--- src/rtl/extern_resp_pkg.sv ---
// extern_resp_pkg: shared widths, pipeline stage type and the call's arithmetic.
package extern_resp_pkg;
  localparam int RES_W = 8;
  localparam int ARG_W = 16;
  typedef struct packed {
    logic             valid;
    logic [RES_W-1:0] data;
  } stage_t;
  function automatic logic [RES_W-1:0] call_sum(input logic [ARG_W-1:0] a, input logic sat);
    logic [RES_W:0] s;
    s = {1'b0, a[ARG_W-1:RES_W]} + {1'b0, a[RES_W-1:0]};
    return (sat && s[RES_W]) ? {RES_W{1'b1}} : s[RES_W-1:0];
  endfunction
endpackage

--- src/rtl/extern_resp_fifo.sv ---
// extern_resp_fifo: result FIFO whose head entry is held in its own register.
module extern_resp_fifo
  import extern_resp_pkg::*;
#(
  parameter int DEPTH = 4
) (
  input  logic                   clk,
  input  logic                   rst,
  input  logic                   push_i,
  input  logic                   pop_i,
  input  logic [RES_W-1:0]       data_i,
  output logic [RES_W-1:0]       head_o,
  output logic [$clog2(DEPTH):0] count_o
);
  localparam int AW = $clog2(DEPTH);
  logic [RES_W-1:0] mem_q [DEPTH];
  logic [RES_W-1:0] head_q, head_d;
  logic [AW:0]      wr_q, rd_q, wr_d, rd_d, cnt_d;
  logic [AW-1:0]    rd_nxt;
  logic             pop;
  assign count_o = wr_q - rd_q;
  assign pop     = pop_i && (count_o != '0);
  assign wr_d    = wr_q + (AW+1)'(push_i);
  assign rd_d    = rd_q + (AW+1)'(pop);
  assign cnt_d   = wr_d - rd_d;
  assign rd_nxt  = rd_q[AW-1:0] + AW'(1);
  // The head register takes the incoming word whenever it becomes the oldest entry.
  always_comb head_d = (cnt_d == '0) ? '0
                     : (count_o == '0 || (pop && count_o == (AW+1)'(1))) ? data_i
                     : pop ? mem_q[rd_nxt] : head_q;
  always_ff @(posedge clk) if (push_i) mem_q[wr_q[AW-1:0]] <= data_i;
  always_ff @(posedge clk or negedge rst) begin
    if (!rst) begin
      wr_q   <= '0;
      rd_q   <= '0;
      head_q <= '0;
    end else begin
      wr_q   <= wr_d;
      rd_q   <= rd_d;
      head_q <= head_d;
    end
  end
  assign head_o = head_q;
endmodule

--- src/rtl/extern_resp_unit.sv ---
// extern_resp_unit: callee for an extern call, fixed-latency sum pipeline with
// credit-protected result FIFO.
module extern_resp_unit
  import extern_resp_pkg::*;
#(
  parameter int LATENCY = 2,
  parameter int DEPTH   = 4,
  parameter int SAT     = 0
) (
  input  logic             clk,
  input  logic             rst,
  input  logic             req_valid,
  output logic             req_ready,
  input  logic [ARG_W-1:0] x,
  output logic             resp_valid,
  input  logic             resp_ready,
  output logic [RES_W-1:0] out,
  output logic             busy
);
  localparam int AW = $clog2(DEPTH);
  stage_t [LATENCY-1:0] st_q, st_d;
  logic [AW:0]          occ_q, occ_d, fifo_cnt;
  logic                 en_q, acc, pop;
  // Credits cover pipeline plus FIFO, so a full FIFO can never be overrun.
  assign req_ready  = en_q && (occ_q < (AW+1)'(DEPTH));
  assign acc        = req_valid && req_ready;
  assign resp_valid = fifo_cnt != '0;
  assign pop        = resp_valid && resp_ready;
  assign busy       = occ_q != '0;
  assign occ_d      = occ_q + (AW+1)'(acc) - (AW+1)'(pop);
  always_comb begin
    st_d[0] = '{valid: acc, data: acc ? call_sum(x, SAT != 0) : '0};
    for (int i = 1; i < LATENCY; i++) st_d[i] = st_q[i-1];
  end
  always_ff @(posedge clk or negedge rst) begin
    if (!rst) begin
      st_q  <= '0;
      occ_q <= '0;
      en_q  <= 1'b0;
    end else begin
      st_q  <= st_d;
      occ_q <= occ_d;
      en_q  <= 1'b1;
    end
  end
  extern_resp_fifo #(.DEPTH(DEPTH)) u_fifo (
    .clk    (clk),
    .rst    (rst),
    .push_i (st_q[LATENCY-1].valid),
    .pop_i  (resp_ready),
    .data_i (st_q[LATENCY-1].data),
    .head_o (out),
    .count_o(fifo_cnt)
  );
endmodule

--- config.mk ---
export PLATFORM = asap7
export DESIGN_NAME = extern_resp_unit
export DESIGN_NICKNAME = d
export VERILOG_FILES = /design/src/rtl/extern_resp_pkg.sv /design/src/rtl/extern_resp_fifo.sv /design/src/rtl/extern_resp_unit.sv
export SDC_FILE = /design/constraint.sdc
export NUM_CORES = 1
export LEC_CHECK = 0
export ABC_CLOCK_PERIOD_IN_PS = 1350
export BUFFER_PORTS_ARGS = -buffer_cell BUFx2_ASAP7_75t_R
export CAP_MARGIN = 20
export CORE_ASPECT_RATIO = 0.7
export CORE_MARGIN = 0.5
export CORE_UTILIZATION = 64
export CORNER = WC
export DETAILED_ROUTE_END_ITERATION = 6
export PLACE_DENSITY = 0.89
export SLEW_MARGIN = 20
export SYNTH_ARGS = -nofsm -noshare
export SYNTH_HDL_FRONTEND = slang
export SYNTH_SLANG_ARGS = --single-unit
--- constraint.sdc ---
# times in ps, capacitances in fF
create_clock -name clk -period 1350 [get_ports clk]
set_input_delay 135 -clock clk [delete_from_list [all_inputs] [get_ports clk]]
set_output_delay 135 -clock clk [all_outputs]
set_load 5 [all_outputs]
After elaboration in Yosys (flattened, before gate mapping)
Memories as Yosys holds them, arrays and structs flattened.
Index checks and enable logic that the tools add are counted.

word-level totals
  register bits after elaboration = 36
  memory bits (writable) = 32
  bits in latches = 0
  memories = 1
  logic and storage cells = 36
  ROM bits = 0
  output and inout bits = 11

memories
  memory        depth  bits a word  rd ports  clocked after memory_dff  wr ports  line                    RTL
  u_fifo.mem_q  4      8            1         0                         1         extern_resp_fifo.sv:16  logic [RES_W-1:0] mem_q [DEPTH];

operators by class
  shifts and indexed selects = 0
  multipliers = 0
  magnitude comparators = 1
  multiplexer cells = 6
  divide/modulo/power cells = 0
  reductions and logical operators = 10
  add/sub/neg operators = 8
  equal/unequal tests = 1
  bitwise operators = 0

operator list
  kind                                                                   count
  8-bit two-way mux                                                      4
  3-bit by 1-bit adder with 3-bit output                                 3
  3-bit nonzero test                                                     3
  8-bit adder                                                            1
  3-bit zero test                                                        2
  3-bit subtractor                                                       2
  1-bit logical AND                                                      4
  3-bit by 1-bit equality test with 1-bit output, second input constant  1
  3-bit less-than comparator, second input constant                      1
  3-bit by 1-bit subtractor with 3-bit output                            1
  2-bit by 1-bit adder with 2-bit output, second input constant          1
  1-bit two-way mux                                                      2
  1-bit logical OR                                                       1

Longest topological paths before layout
Gate-level depths: netlist of run 1.

  depth after elaboration = 7
  mapped depth = 13
  mapped depth without buffers = 12

Hierarchy
Synthesis of run 1 repeated with hierarchy kept, for this count alone.

second synthesis, totals
  cell total of the unflattened synthesis = 368
  area total of the unflattened synthesis = 51.380 sq um

modules (own cells, without submodules)
  module            sequential area each (sq um)  times used  area each (sq um)  cells each
  extern_resp_fifo  14.638                        1           34.030             260
  extern_resp_unit  8.340                         1           17.350             108

Worst setup path before layout of run 1
Ideal clock, no wire load.

  kind = register to register
  from = reg u_fifo.rd_q[0]
  to = reg occ_q[2]
  clock period less this slack = 686.3 ps
  path buffers = 1
  arrival time = 651.8 ps
  cell stages (with the launch flop) = 14
  path slack = 663.7 ps
  cell sequence = DFFASRHQNx1 > INVx1 > BUFx2 > NAND2x1 > FAx1 > XOR2x2 > XNOR2x1 > NAND2x1 > AND2x2 > XNOR2x2 > NOR2x1 > FAx1 > XNOR2x2 > XNOR2x2

between the ends
  word-level cells in the longest chain between the ends = 4

ends and longest elaborated chain
  what                                         line                    RTL
  start, declared                              extern_resp_fifo.sv:18  logic [AW:0] wr_q, rd_q, wr_d, rd_d, cnt_d;
  start signal, assigned                       extern_resp_fifo.sv:39  rd_q <= rd_d;
  3-bit subtractor                             extern_resp_fifo.sv:21  assign count_o = wr_q - rd_q;
  3-bit nonzero test                           extern_resp_unit.sv:27  assign resp_valid = fifo_cnt != '0;
  net resp_valid                               extern_resp_unit.sv:15  output logic resp_valid,
  1-bit logical AND                            extern_resp_unit.sv:28  assign pop = resp_valid && resp_ready;
  3-bit by 1-bit subtractor with 3-bit output  extern_resp_unit.sv:30  assign occ_d = occ_q + (AW+1)'(acc) - (AW+1)'(pop);
  net occ_d[2]                                 extern_resp_unit.sv:22  logic [AW:0] occ_q, occ_d, fifo_cnt;
  end signal, assigned                         extern_resp_unit.sv:38  occ_q <= '0;
  end signal, assigned                         extern_resp_unit.sv:42  occ_q <= occ_d;
  end, declared                                extern_resp_unit.sv:22

The timed path passes the listed nets, and every way through them passes these cells.
A chain may end at the register's enable or synchronous reset.

Worst setup path in the final report of run 1
  from = reg u_fifo.rd_q[0]
  to = reg occ_q[2]

between the ends
  word-level cells in the longest chain between the ends = 4

ends and longest elaborated chain
  what                                         line
  3-bit subtractor                             extern_resp_fifo.sv:21
  3-bit nonzero test                           extern_resp_unit.sv:27
  1-bit logical AND                            extern_resp_unit.sv:28
  3-bit by 1-bit subtractor with 3-bit output  extern_resp_unit.sv:30
  net occ_d[2]                                 extern_resp_unit.sv:22

The timed path passes the listed nets, and every way through them passes these cells.

==> run metrics, run 1 <==
status complete, no violations; WL final about 740 um; Nets ~440; CTS tree built; Core Box Area 76.4 sq um; first-pass GRT wire length 1.22 mm; # H-tree levels 3; TNS Setup 0 ps; # resized after CTS 0; Crit. End Element register; PortBufs 30; GPL Wtd Cong 0.566; post-DP HPWL roughly 560 um; GRT Util Overall under 10%; CTS Buf Count 9; Via density 6.40; clk sinks 68; Yosys reg bits 68; Hold Crit Class in2async; Area Growth Syn to Fin 11.0%; highest-delay cell along the critical path DFFASRHQNx1; RSZ-0062 raised after global routing false; clock-pin slew on the worst setup and hold paths about 57 ps; synth warn 1; Die Ht 8.39 um; synthesized area 49.9 sq um; ANT cells 0; clk buf depth 2; Clock Root Buffer BUFx2; Synth cell types 26; largest net degree at the start of global routing 38; Final Max Tran Viols 0; Post-Synthesis Cells 348; Worst Setup Path Type reg2reg; Critical Path Fanout Max 15; Final Util between 70 and 80%; Worst IR Drop VDD 0.00216 V; max-cap violations 0; Final setup viols 0; DIE AREA 96.8 sq um; DRT iter0 DRCs 114; Slew @ Worst Pin about 240 ps; most frequent cell on the critical path XNOR2x2; fmax approximately 1300 MHz; total setup buffers inserted after CTS 0; final hold viol count 0; min cycle time layout between 700 and 800 ps; GR Overflow Total 0; critical-path cell list INVx1, NAND2x1, FAx1, XOR2x2, XNOR2x1, NAND2x1, AND2x2, XNOR2x2, NOR2x1, FAx1, XNOR2x2, XNOR2x2; antenna-violating nets left 0; DRC errors left 0; crit path buf inv count 1; Worst path max stage delay 161 ps; I/O pins 31; vias 3007; fin crit share 57.1%; share of post-route cells with drive strength above 1 34.6%; WP data arrival between 800 and 900 ps; Slew headroom 25.0%; Initial Util 65.3%; hold_buf cts 0; Clock Latency Late Sink 97 ps; Initial DRT Pass Iterations 4; Min Hold Slack 22.5 ps; sequential area share after synthesis 46.1%; leading area contributor after synthesis DFFASRHQNx1; vias in the first global route approximately 2800; Syn Area/Cell roughly 0.14 sq um; post-synth top area share ~27%; die span in x 11.6 um; WL/cell roughly 1.6 um; PwrDens 4660 nW/um^2; Top delay family on crit path XOR/XNOR gates; Worst setup SP type register; top post-synthesis cells by area DFFASRHQNx1 27%, DFFHQNx1 19%, NAND2x1 8.2%; Critical Path RT approximately 1400 ps; Static Leak ~500 nW; skew final between 9 and 10 ps; row count 27
-- cells in the final DEF, fill, tap and decap left out, types with 5 or more instances in the layout --
cell	instances
NOR2x1	13
DFFASRHQNx1	36
FAx1	6
AND2x2	19
INVx1	50
OA21x2	26
XOR2x2	10
BUFx2	40
TIEHIx1	37
INVx3	5
AOI21x1	14
NAND2x1	47
AND3x1	19
AO21x1	5
OA211x2	18
DFFHQNx1	32
XNOR2x2	15
OR3x1	11
-- area by class of cell --
cell class	count	area, sq um
timing repair buffer	33	2.67
sequential	68	23.0
multi-input combinational	212	23.1
clock buffer	10	0.773
tie	37	1.62
clock inverter	6	0.467
inverter	50	2.19
tap	54	1.57
fill	356	21.0
-- worst paths after layout --
kind | endpoint | cells after the start | from | slack (ps)
max | occ_q[2] | 12 | u_fifo.rd_q[0] | 580
min reg2reg | st_q[12] | 1 | st_d[12] | 58
min in group clk | st_q[12] | 1 | st_d[12] | 58
max reg2reg | occ_q[2] | 12 | u_fifo.rd_q[0] | 580
min | en_q | 1 | rst | 22
max in group asynchronous | u_fifo.head_o[2] | 2 | rst | 1243
-- cells by family after synthesis --
group,share of synthesized area [%]
AO/OA/AOI/OAI,15.1
flip-flops,46.1
AND/OR/NAND/NOR,19.3
buffers and inverters,7.51
XOR/XNOR,8.39
adder cells (fa/ha/maj),3.51
other,0.0877
-- power by group --
part,switching (mW),internal (mW)
combinational,0.0641,0.0759
clock,0.0171,0.00797
sequential,0.0165,0.0757
-- registers in the layout (all words and copies together) (netlist names) --
register	cells
en_q	1
occ_q	3
st_d	9
st_q	9
u_fifo.head_o	8
u_fifo.mem_q	32
u_fifo.rd_q	3
u_fifo.wr_q	3
-- routing by layer --
metal	track usage [%]	vias to the layer above	wire length, um
M2	23.2	1631	270
M4	3.68	17	76
M6	0	0	0
M3	19.9	182	381
M7	0	-	0
M1	-	1177	-
M5	2.02	0	10
-- synthesized netlist by cell type, drive strengths merged --
cell type / instances
INV: 50
NAND2: 47
DFFASRHQN: 36
DFFHQN: 32
OA21: 26
AND2: 19
AND3: 19
OA211: 18
BUF: 17
XNOR2: 16
AOI21: 14
NOR2: 13
OR3: 11
XOR2: 10
FA: 6
AO21: 5
MAJ: 4
AO211: 2
AO31: 1
OR4: 1
TIEHI: 1
-- metrics by stage --
step,setup WS (ps),instances,total power [mW],instance area (sq um)
floorplan,664,384,0.226,51.4
global placement,618,452,0.231,53.7
detailed placement,597,452,0.234,53.7
CTS,587,468,0.257,55.0
global route,560,470,0.267,55.4
finish,580,470,0.258,55.4
-- worst register-to-register path: stages, from the launching register on --
cell and delay [ps]:
DFFASRHQNx1 161, INVx1 87, NAND2x1 43, FAx1 37, XOR2x2 74, XNOR2x1 48
NAND2x1 29, AND2x2 42, XNOR2x2 50, NOR2x1 21, FAx1 40, XNOR2x2 67
XNOR2x2 43
Note: power is estimated with default switching activity, not from simulation.
==> inputs of run 2 (changes only) <==
Settings changed: ABC_AREA set to 1, ABC_CLOCK_PERIOD_IN_PS 1350 to 641, CORE_UTILIZATION 64 to 54, PLACE_DENSITY 0.89 to 0.81.
Clock period 1350 ps to 641 ps, I/O delays scaled along.
==> run metrics, run 2 <==
status complete, no violations; clock-pin slew on the worst setup and hold paths 34 ps (-23 ps); first-pass GRT wire length 1.33 mm (+9.8%); Worst setup SP type register; Worst setup startpoint u_fifo.rd_q[0]; Most used DFF post-synth DFFASRHQNx1; clk buf depth 2 (unchanged); setup ws final 32.2 ps (-548 ps); DRC errors left 0 (unchanged); post-synth top area share 26.5% (-0.89 points); synth warn 1 (unchanged); r2r startpoint u_fifo.rd_q[0]; Synth cell types 30 (+15%); vias in the first global route 2966 (+7.7%); Worst Setup Path Type reg2reg; P_int 0.335 mW (+110%); WP data arrival 671 ps (-169 ps); CTS tree built; max-cap violations 0 (unchanged); Core Box Area 94.0 sq um (+23%); Async SR Flop Fraction 52.9% (unchanged); M4 Use GR 2.95% (-0.73 points); DRT iter0 DRCs 56 (-51%); WL final 757 um (+2.4%); Slew headroom 30.8% (+5.8 points); row count 30 (+11%); Slew @ Worst Pin 221 ps (-18.6 ps); worst slack, placed 34.7 ps (-563 ps); Post-Synthesis Cells 363 (+4.3%); Critical Path RT 703 ps (-716 ps); GRT Util Overall 9.03% (-0.94 points); final hold viol count 0 (unchanged); final instance area 58.3 sq um (+5.3%); fmax 1640 MHz (+27%); post-DP HPWL 590 um (+6.0%); most frequent cells in the layout 43 x NOR2x1, 42 x BUFx2, 41 x INVx1; GPL Wtd Cong 0.544 (-3.8%); total power 0.565 mW (+120%); # H-tree levels 3 (unchanged); Initial DRT Pass Iterations 3 (-1); net switching power 0.230 mW (+140%); filler instances 476 (+34%); most common library cell in the layout ignoring fill and taps NOR2x1; PortBufs 30 (unchanged); Flop pwr share 32.7% (-3.1 points); largest net degree at the start of global routing 37 (-2.6%); share of post-route cells with drive strength above 1 25.9% (-8.7 points); fin crit share 95.0% (+38 points); total setup buffers inserted after CTS 0 (unchanged); clk sinks 68 (unchanged); Via density 6.27 (-2.0%); Logic pwr share 55.5% (+1.1 points); top cells by count, synth 43 x NOR2x1, 42 x INVx1, 36 x DFFASRHQNx1; Hold Crit Class in2async; min cycle time layout 609 ps (-161 ps); top post-synthesis cells by area DFFASRHQNx1 26%, DFFHQNx1 18%, NOR2x1 7.3%; clock share of power 11.8% (+2.1 points); skew final 6.16 ps (-3.50 ps); Min Hold Slack 14.9 ps (-7.63 ps); DIE AREA 116 sq um (+20%); Final Util 62.0% (-10 points); Post-Layout Cell Count 500 (+6.4%); Area Growth Syn to Fin 13.2%; ANT cells 0 (unchanged); die span in x 12.7 um (+9.7%); antenna-violating nets left 0 (unchanged); Final setup viols 0 (unchanged); switch share 40.6% (+2.7 points); Die Ht 9.17 um (+9.4%); M2 Usage GRT 22.0% (-1.2 points); Clock Latency Late Sink 91 ps (-7 ps); CTS Buf Count 9 (unchanged); Largest register FFs 32 (unchanged); Worst IR Drop VDD 0.00212 V (-1.5%); Clock Root Buffer BUFx4; Critical Path Fanout Max 4 (-11); Placed Area 56.1 sq um (+4.4%); Initial Util 54.8% (-10 points); sequential area share after synthesis 44.6% (-1.5 points); Yosys reg bits 68 (unchanged); Static Leak 528 nW (+2.7%); Crit. End Element register; TNS Setup 0 ps (unchanged); PwrDens 9690 nW/um^2 (+110%); M3 usage 16.6% (-3.3 points); busiest grt layer M2; dpl cells 479 (+6.0%); WL/cell 1.51 um (-3.7%); RSZ-0062 raised after global routing false; Final Max Tran Viols 0 (unchanged); GR Overflow Total 0 (unchanged); Nets 461 (+5.5%); I/O pins 31 (unchanged); most frequent cell after synthesis NOR2x1; leading area contributor after synthesis DFFASRHQNx1; Syn Area/Cell 0.142 sq um (-0.91%); synthesized area 51.5 sq um (+3.4%); vias 3136 (+4.3%)
-- run 2: final timing paths --
check / endpoint / slack (ps) / cells past startpoint
worst max-delay path: occ_q[1] / 32 / 11
worst min-delay path: u_fifo.wr_q[2] / 15 / 3
worst max register to register: occ_q[1] / 32 / 11
worst min register to register: st_q[17] / 64 / 1
max in group asynchronous: st_q[13] / 559 / 4
min in group clk: st_d[9] / 15 / 3
-- run 2: cell families (layout without fill, tap and decap cells) --
logic type / Yosys count / after routing / share of synthesized area, %
AOI/OAI and AO/OA: 105 / 105 / 21.8
xor gates and xnor gates: 17 / 17 / 5.37
adders and majority gates: 6 / 6 / 2.38
buffers and inverters: 63 / 104 / 7.19
DFF: 68 / 68 / 44.6
other: 1 / 37 / 0.0849
and+or+nand+nor: 103 / 103 / 18.6
-- run 2: critical path, stage by stage, from the launching register on --
cell	delay [ps]
DFFASRHQNx1	118
INVx5	20
NAND2x2	15
FAx1	81
XNOR2x1	63
NAND2x1	27
AOI21x1	33
NOR2x2	34
XOR2x2	68
NOR2x1	24
FAx1	74
INVx1	20
-- run 2: cell type report --
class	instances	area (sq um)	share of cell area (%)
Tie cell	37	1.62	2.78
Inverter	45	2.07	3.55
Tap cell	60	1.75	3.00
Clock inverter	3	0.248	0.425
Clock buffer	13	1.44	2.47
Timing Repair Buffer	43	3.35	5.75
Sequential cell	68	23.0	39.4
Multi-Input combinational cell	231	24.9	42.6
-- run 2: power groups by stage --
stage,sequential [mW],clock [mW],combinational (mW)
after floorplan,0.182,0,0.291
after global placement,0.187,0,0.310
after detailed placement,0.188,0,0.314
after CTS,0.185,0.0674,0.315
after global routing,0.187,0.0706,0.331
final,0.185,0.0665,0.314
-- run 2: what timing repair did --
action | CTS | global route
hold endpoints to repair | 2 | 9
hold buffers | 1 | 2
gates resized for setup | 0 | 0
setup endpoints to repair | 0 | 0
-- run 2: layer usage --
metal  wire length (um)  up-vias
M3                  350      127
M5                   15        0
M1                    -     1264
M7                    0        -
M2                  326     1730
M4                   64       15
M6                    0        0
==> inputs of run 3 (changes only) <==
Settings changed: CORE_UTILIZATION 54 to 45, PLACE_DENSITY 0.81 to 0.7.
==> run metrics, run 3 (synthesis gave the netlist of run 2 again) <==
Critical Path Sink u_fifo.head_o[6]; Worst IR Drop VDD 0.00232 V (+9.3%); Post-Layout Cell Count 505 (+1.0%); Area Growth Syn to Fin 12.9%; Placed Area 56.3 sq um (+0.44%); Worst Setup Path Type reg2reg; I/O pins 31 (unchanged); Crit. End Element register; WL/cell 1.59 um (+5.2%); max-cap violations 0 (unchanged); Initial DRT Pass Iterations 4 (+1); clock-pin slew on the worst setup and hold paths 33 ps (about the same); worst hold stages 3; setup slack, reg-to-reg 37 ps (+5 ps); Initial Util 45.4% (-9.4 points); die span in x 13.8 um (+8.8%); Worst setup startpoint u_fifo.rd_q[0]; Die Ht 9.95 um (+8.5%); CTS Buf Count 9 (unchanged); dpl cells 486 (+1.5%); Final setup viols 0 (unchanged); Core Box Area 114 sq um (+21%); fmax 1660 MHz (+0.81%); PwrDens 9710 nW/um^2 (+0.19%); status complete, no violations; post-DP HPWL 611 um (+3.5%); antenna-violating nets left 0 (unchanged); first-pass GRT wire length 1.36 mm (+1.7%); final instance area 58.2 sq um (-0.25%); share of post-route cells with drive strength above 1 25.7% (-0.17 points); final hold viol count 0 (unchanged); ANT cells 0 (unchanged); Nets 460 (-0.22%); RSZ-0062 raised after global routing false; Reg2Reg Capture Point u_fifo.head_o[6]; Hold Crit Class in2reg; filler instances 566 (+19%); clk buf depth 2 (unchanged); Slew @ Worst Pin 226 ps (+4.33 ps); worst reg-to-reg path cell count 12 (+1); DIE AREA 137 sq um (+18%); vias 3090 (-1.5%); DRC errors left 0 (unchanged); Slew headroom 29.5% (-1.4 points); r2r startpoint u_fifo.rd_q[0]; most common library cell in the layout ignoring fill and taps BUFx2; # resized after CTS 0 (unchanged); largest net degree at the start of global routing 28 (-24%); Final Max Tran Viols 0 (unchanged); WL final 804 um (+6.2%); vias in the first global route 2960 (-0.20%); GR Overflow Total 0 (unchanged); Critical Path RT 699 ps (-4 ps); Worst setup SP type register; fin crit share 94.2% (-0.76 points); PortBufs 30 (unchanged); Clock Latency Late Sink 90 ps (about the same); GRT Util Overall 7.87% (-1.2 points); # H-tree levels 3 (unchanged); min cycle time layout 604 ps (-4.90 ps); most frequent cells in the layout 44 x BUFx2, 43 x NOR2x1, 41 x INVx1; total power 0.565 mW (about the same); total setup buffers inserted after CTS 0 (unchanged); Clock Root Buffer BUFx4; Critical Path Fanout Max 8 (+4); clk sinks 68 (unchanged); Static Leak 520 nW (-1.4%); Via density 6.12 (-2.4%); Largest register FFs 32 (unchanged); row count 33 (+10%); GPL Wtd Cong 0.552 (+1.6%); DRT iter0 DRCs 45 (-20%); WP data arrival 662 ps (-9 ps); CTS tree built; skew final 6.27 ps (+0.113 ps)
==> run 3: cell types whose count changed in the layout (fill, tap and decap cells not counted), sizes merged <==
cell,change
BUF,+1
INV,-2
==> run 3: what timing repair did <==
| action | in CTS | in global routing |
|---|---|---|
| hold endpoints to repair | 11 | 0 |
| hold buffers | 3 | 0 |
| endpoints found under the setup margin | 0 | 0 |
==> run 3: stage by stage <==
| stage | utilization (%) | hold WS [ps] | TNS [ps] | setup WS (ps) |
|---|---|---|---|---|
| 2_1_floorplan | - | 35.9 | -15.0 | -10.8 |
| 3_3_place_gp | 49.6 | 67.3 | 0 | 49.0 |
| 3_5_place_dp | 49.6 | 68.0 | 0 | 33.7 |
| 4_1_cts | 51.2 | 12.9 | 0 | 36.4 |
| 5_1_grt | 51.2 | 11.3 | 0 | 11.9 |
| 6_report | 51.2 | 14.6 | 0 | 37.1 |
==> run 3: cell type report <==
type / count / area (sq um) / share of cell area (%)
Clock buffer: 15 / 1.57 / 2.71
Multi-Input combinational cell: 231 / 24.9 / 42.7
Clock inverter: 1 / 0.0729 / 0.125
Sequential cell: 68 / 23.0 / 39.5
Tap cell: 66 / 1.92 / 3.31
Inverter: 45 / 2.07 / 3.56
Timing Repair Buffer: 42 / 3.08 / 5.29
Tie cell: 37 / 1.62 / 2.78
==> run 3: worst min-delay path by stage <==
| stage | from | endpoint | slack, ps |
|---|---|---|---|
| after global placement | st_d[14] | st_q[14] | 67 |
| after global routing | x[8] | st_d[9] | 11 |
| final | x[8] | st_d[9] | 15 |
| after CTS | x[8] | st_d[9] | 13 |
| after floorplan | rst | en_q | 36 |
| after detailed placement | st_d[14] | st_q[14] | 68 |
==> run 3: layer usage <==
| metal | up-vias | routed length, um | global-route usage [%] |
|---|---|---|---|
| M4 | 11 | 74 | 3.28 |
| M7 | - | 0 | 0 |
| M2 | 1680 | 345 | 19.6 |
| M1 | 1261 | - | - |
| M5 | 0 | 7 | 1.30 |
| M3 | 138 | 376 | 14.4 |
| M6 | 0 | 0 | 0 |
==> run 3: critical path: stages (launching register included) <==
cell and delay [ps]:
DFFASRHQNx1 117, INVx5 20, NAND2x2 16, FAx1 80
XOR2x2 62, NAND2x1 28, AOI21x1 32, BUFx2 48
NOR3x1 29, AOI21x1 30, OAI21x1 28, NAND2x1 50
AOI21x1 28
==> run 3: power breakdown <==
part	switching [mW]	total (mW)	internal [mW]	leakage, nW
clock	0.0325	0.0657	0.0332	26.8
sequential	0.0282	0.185	0.156	173
combinational	0.169	0.314	0.145	321
total	0.229	0.565	0.335	520
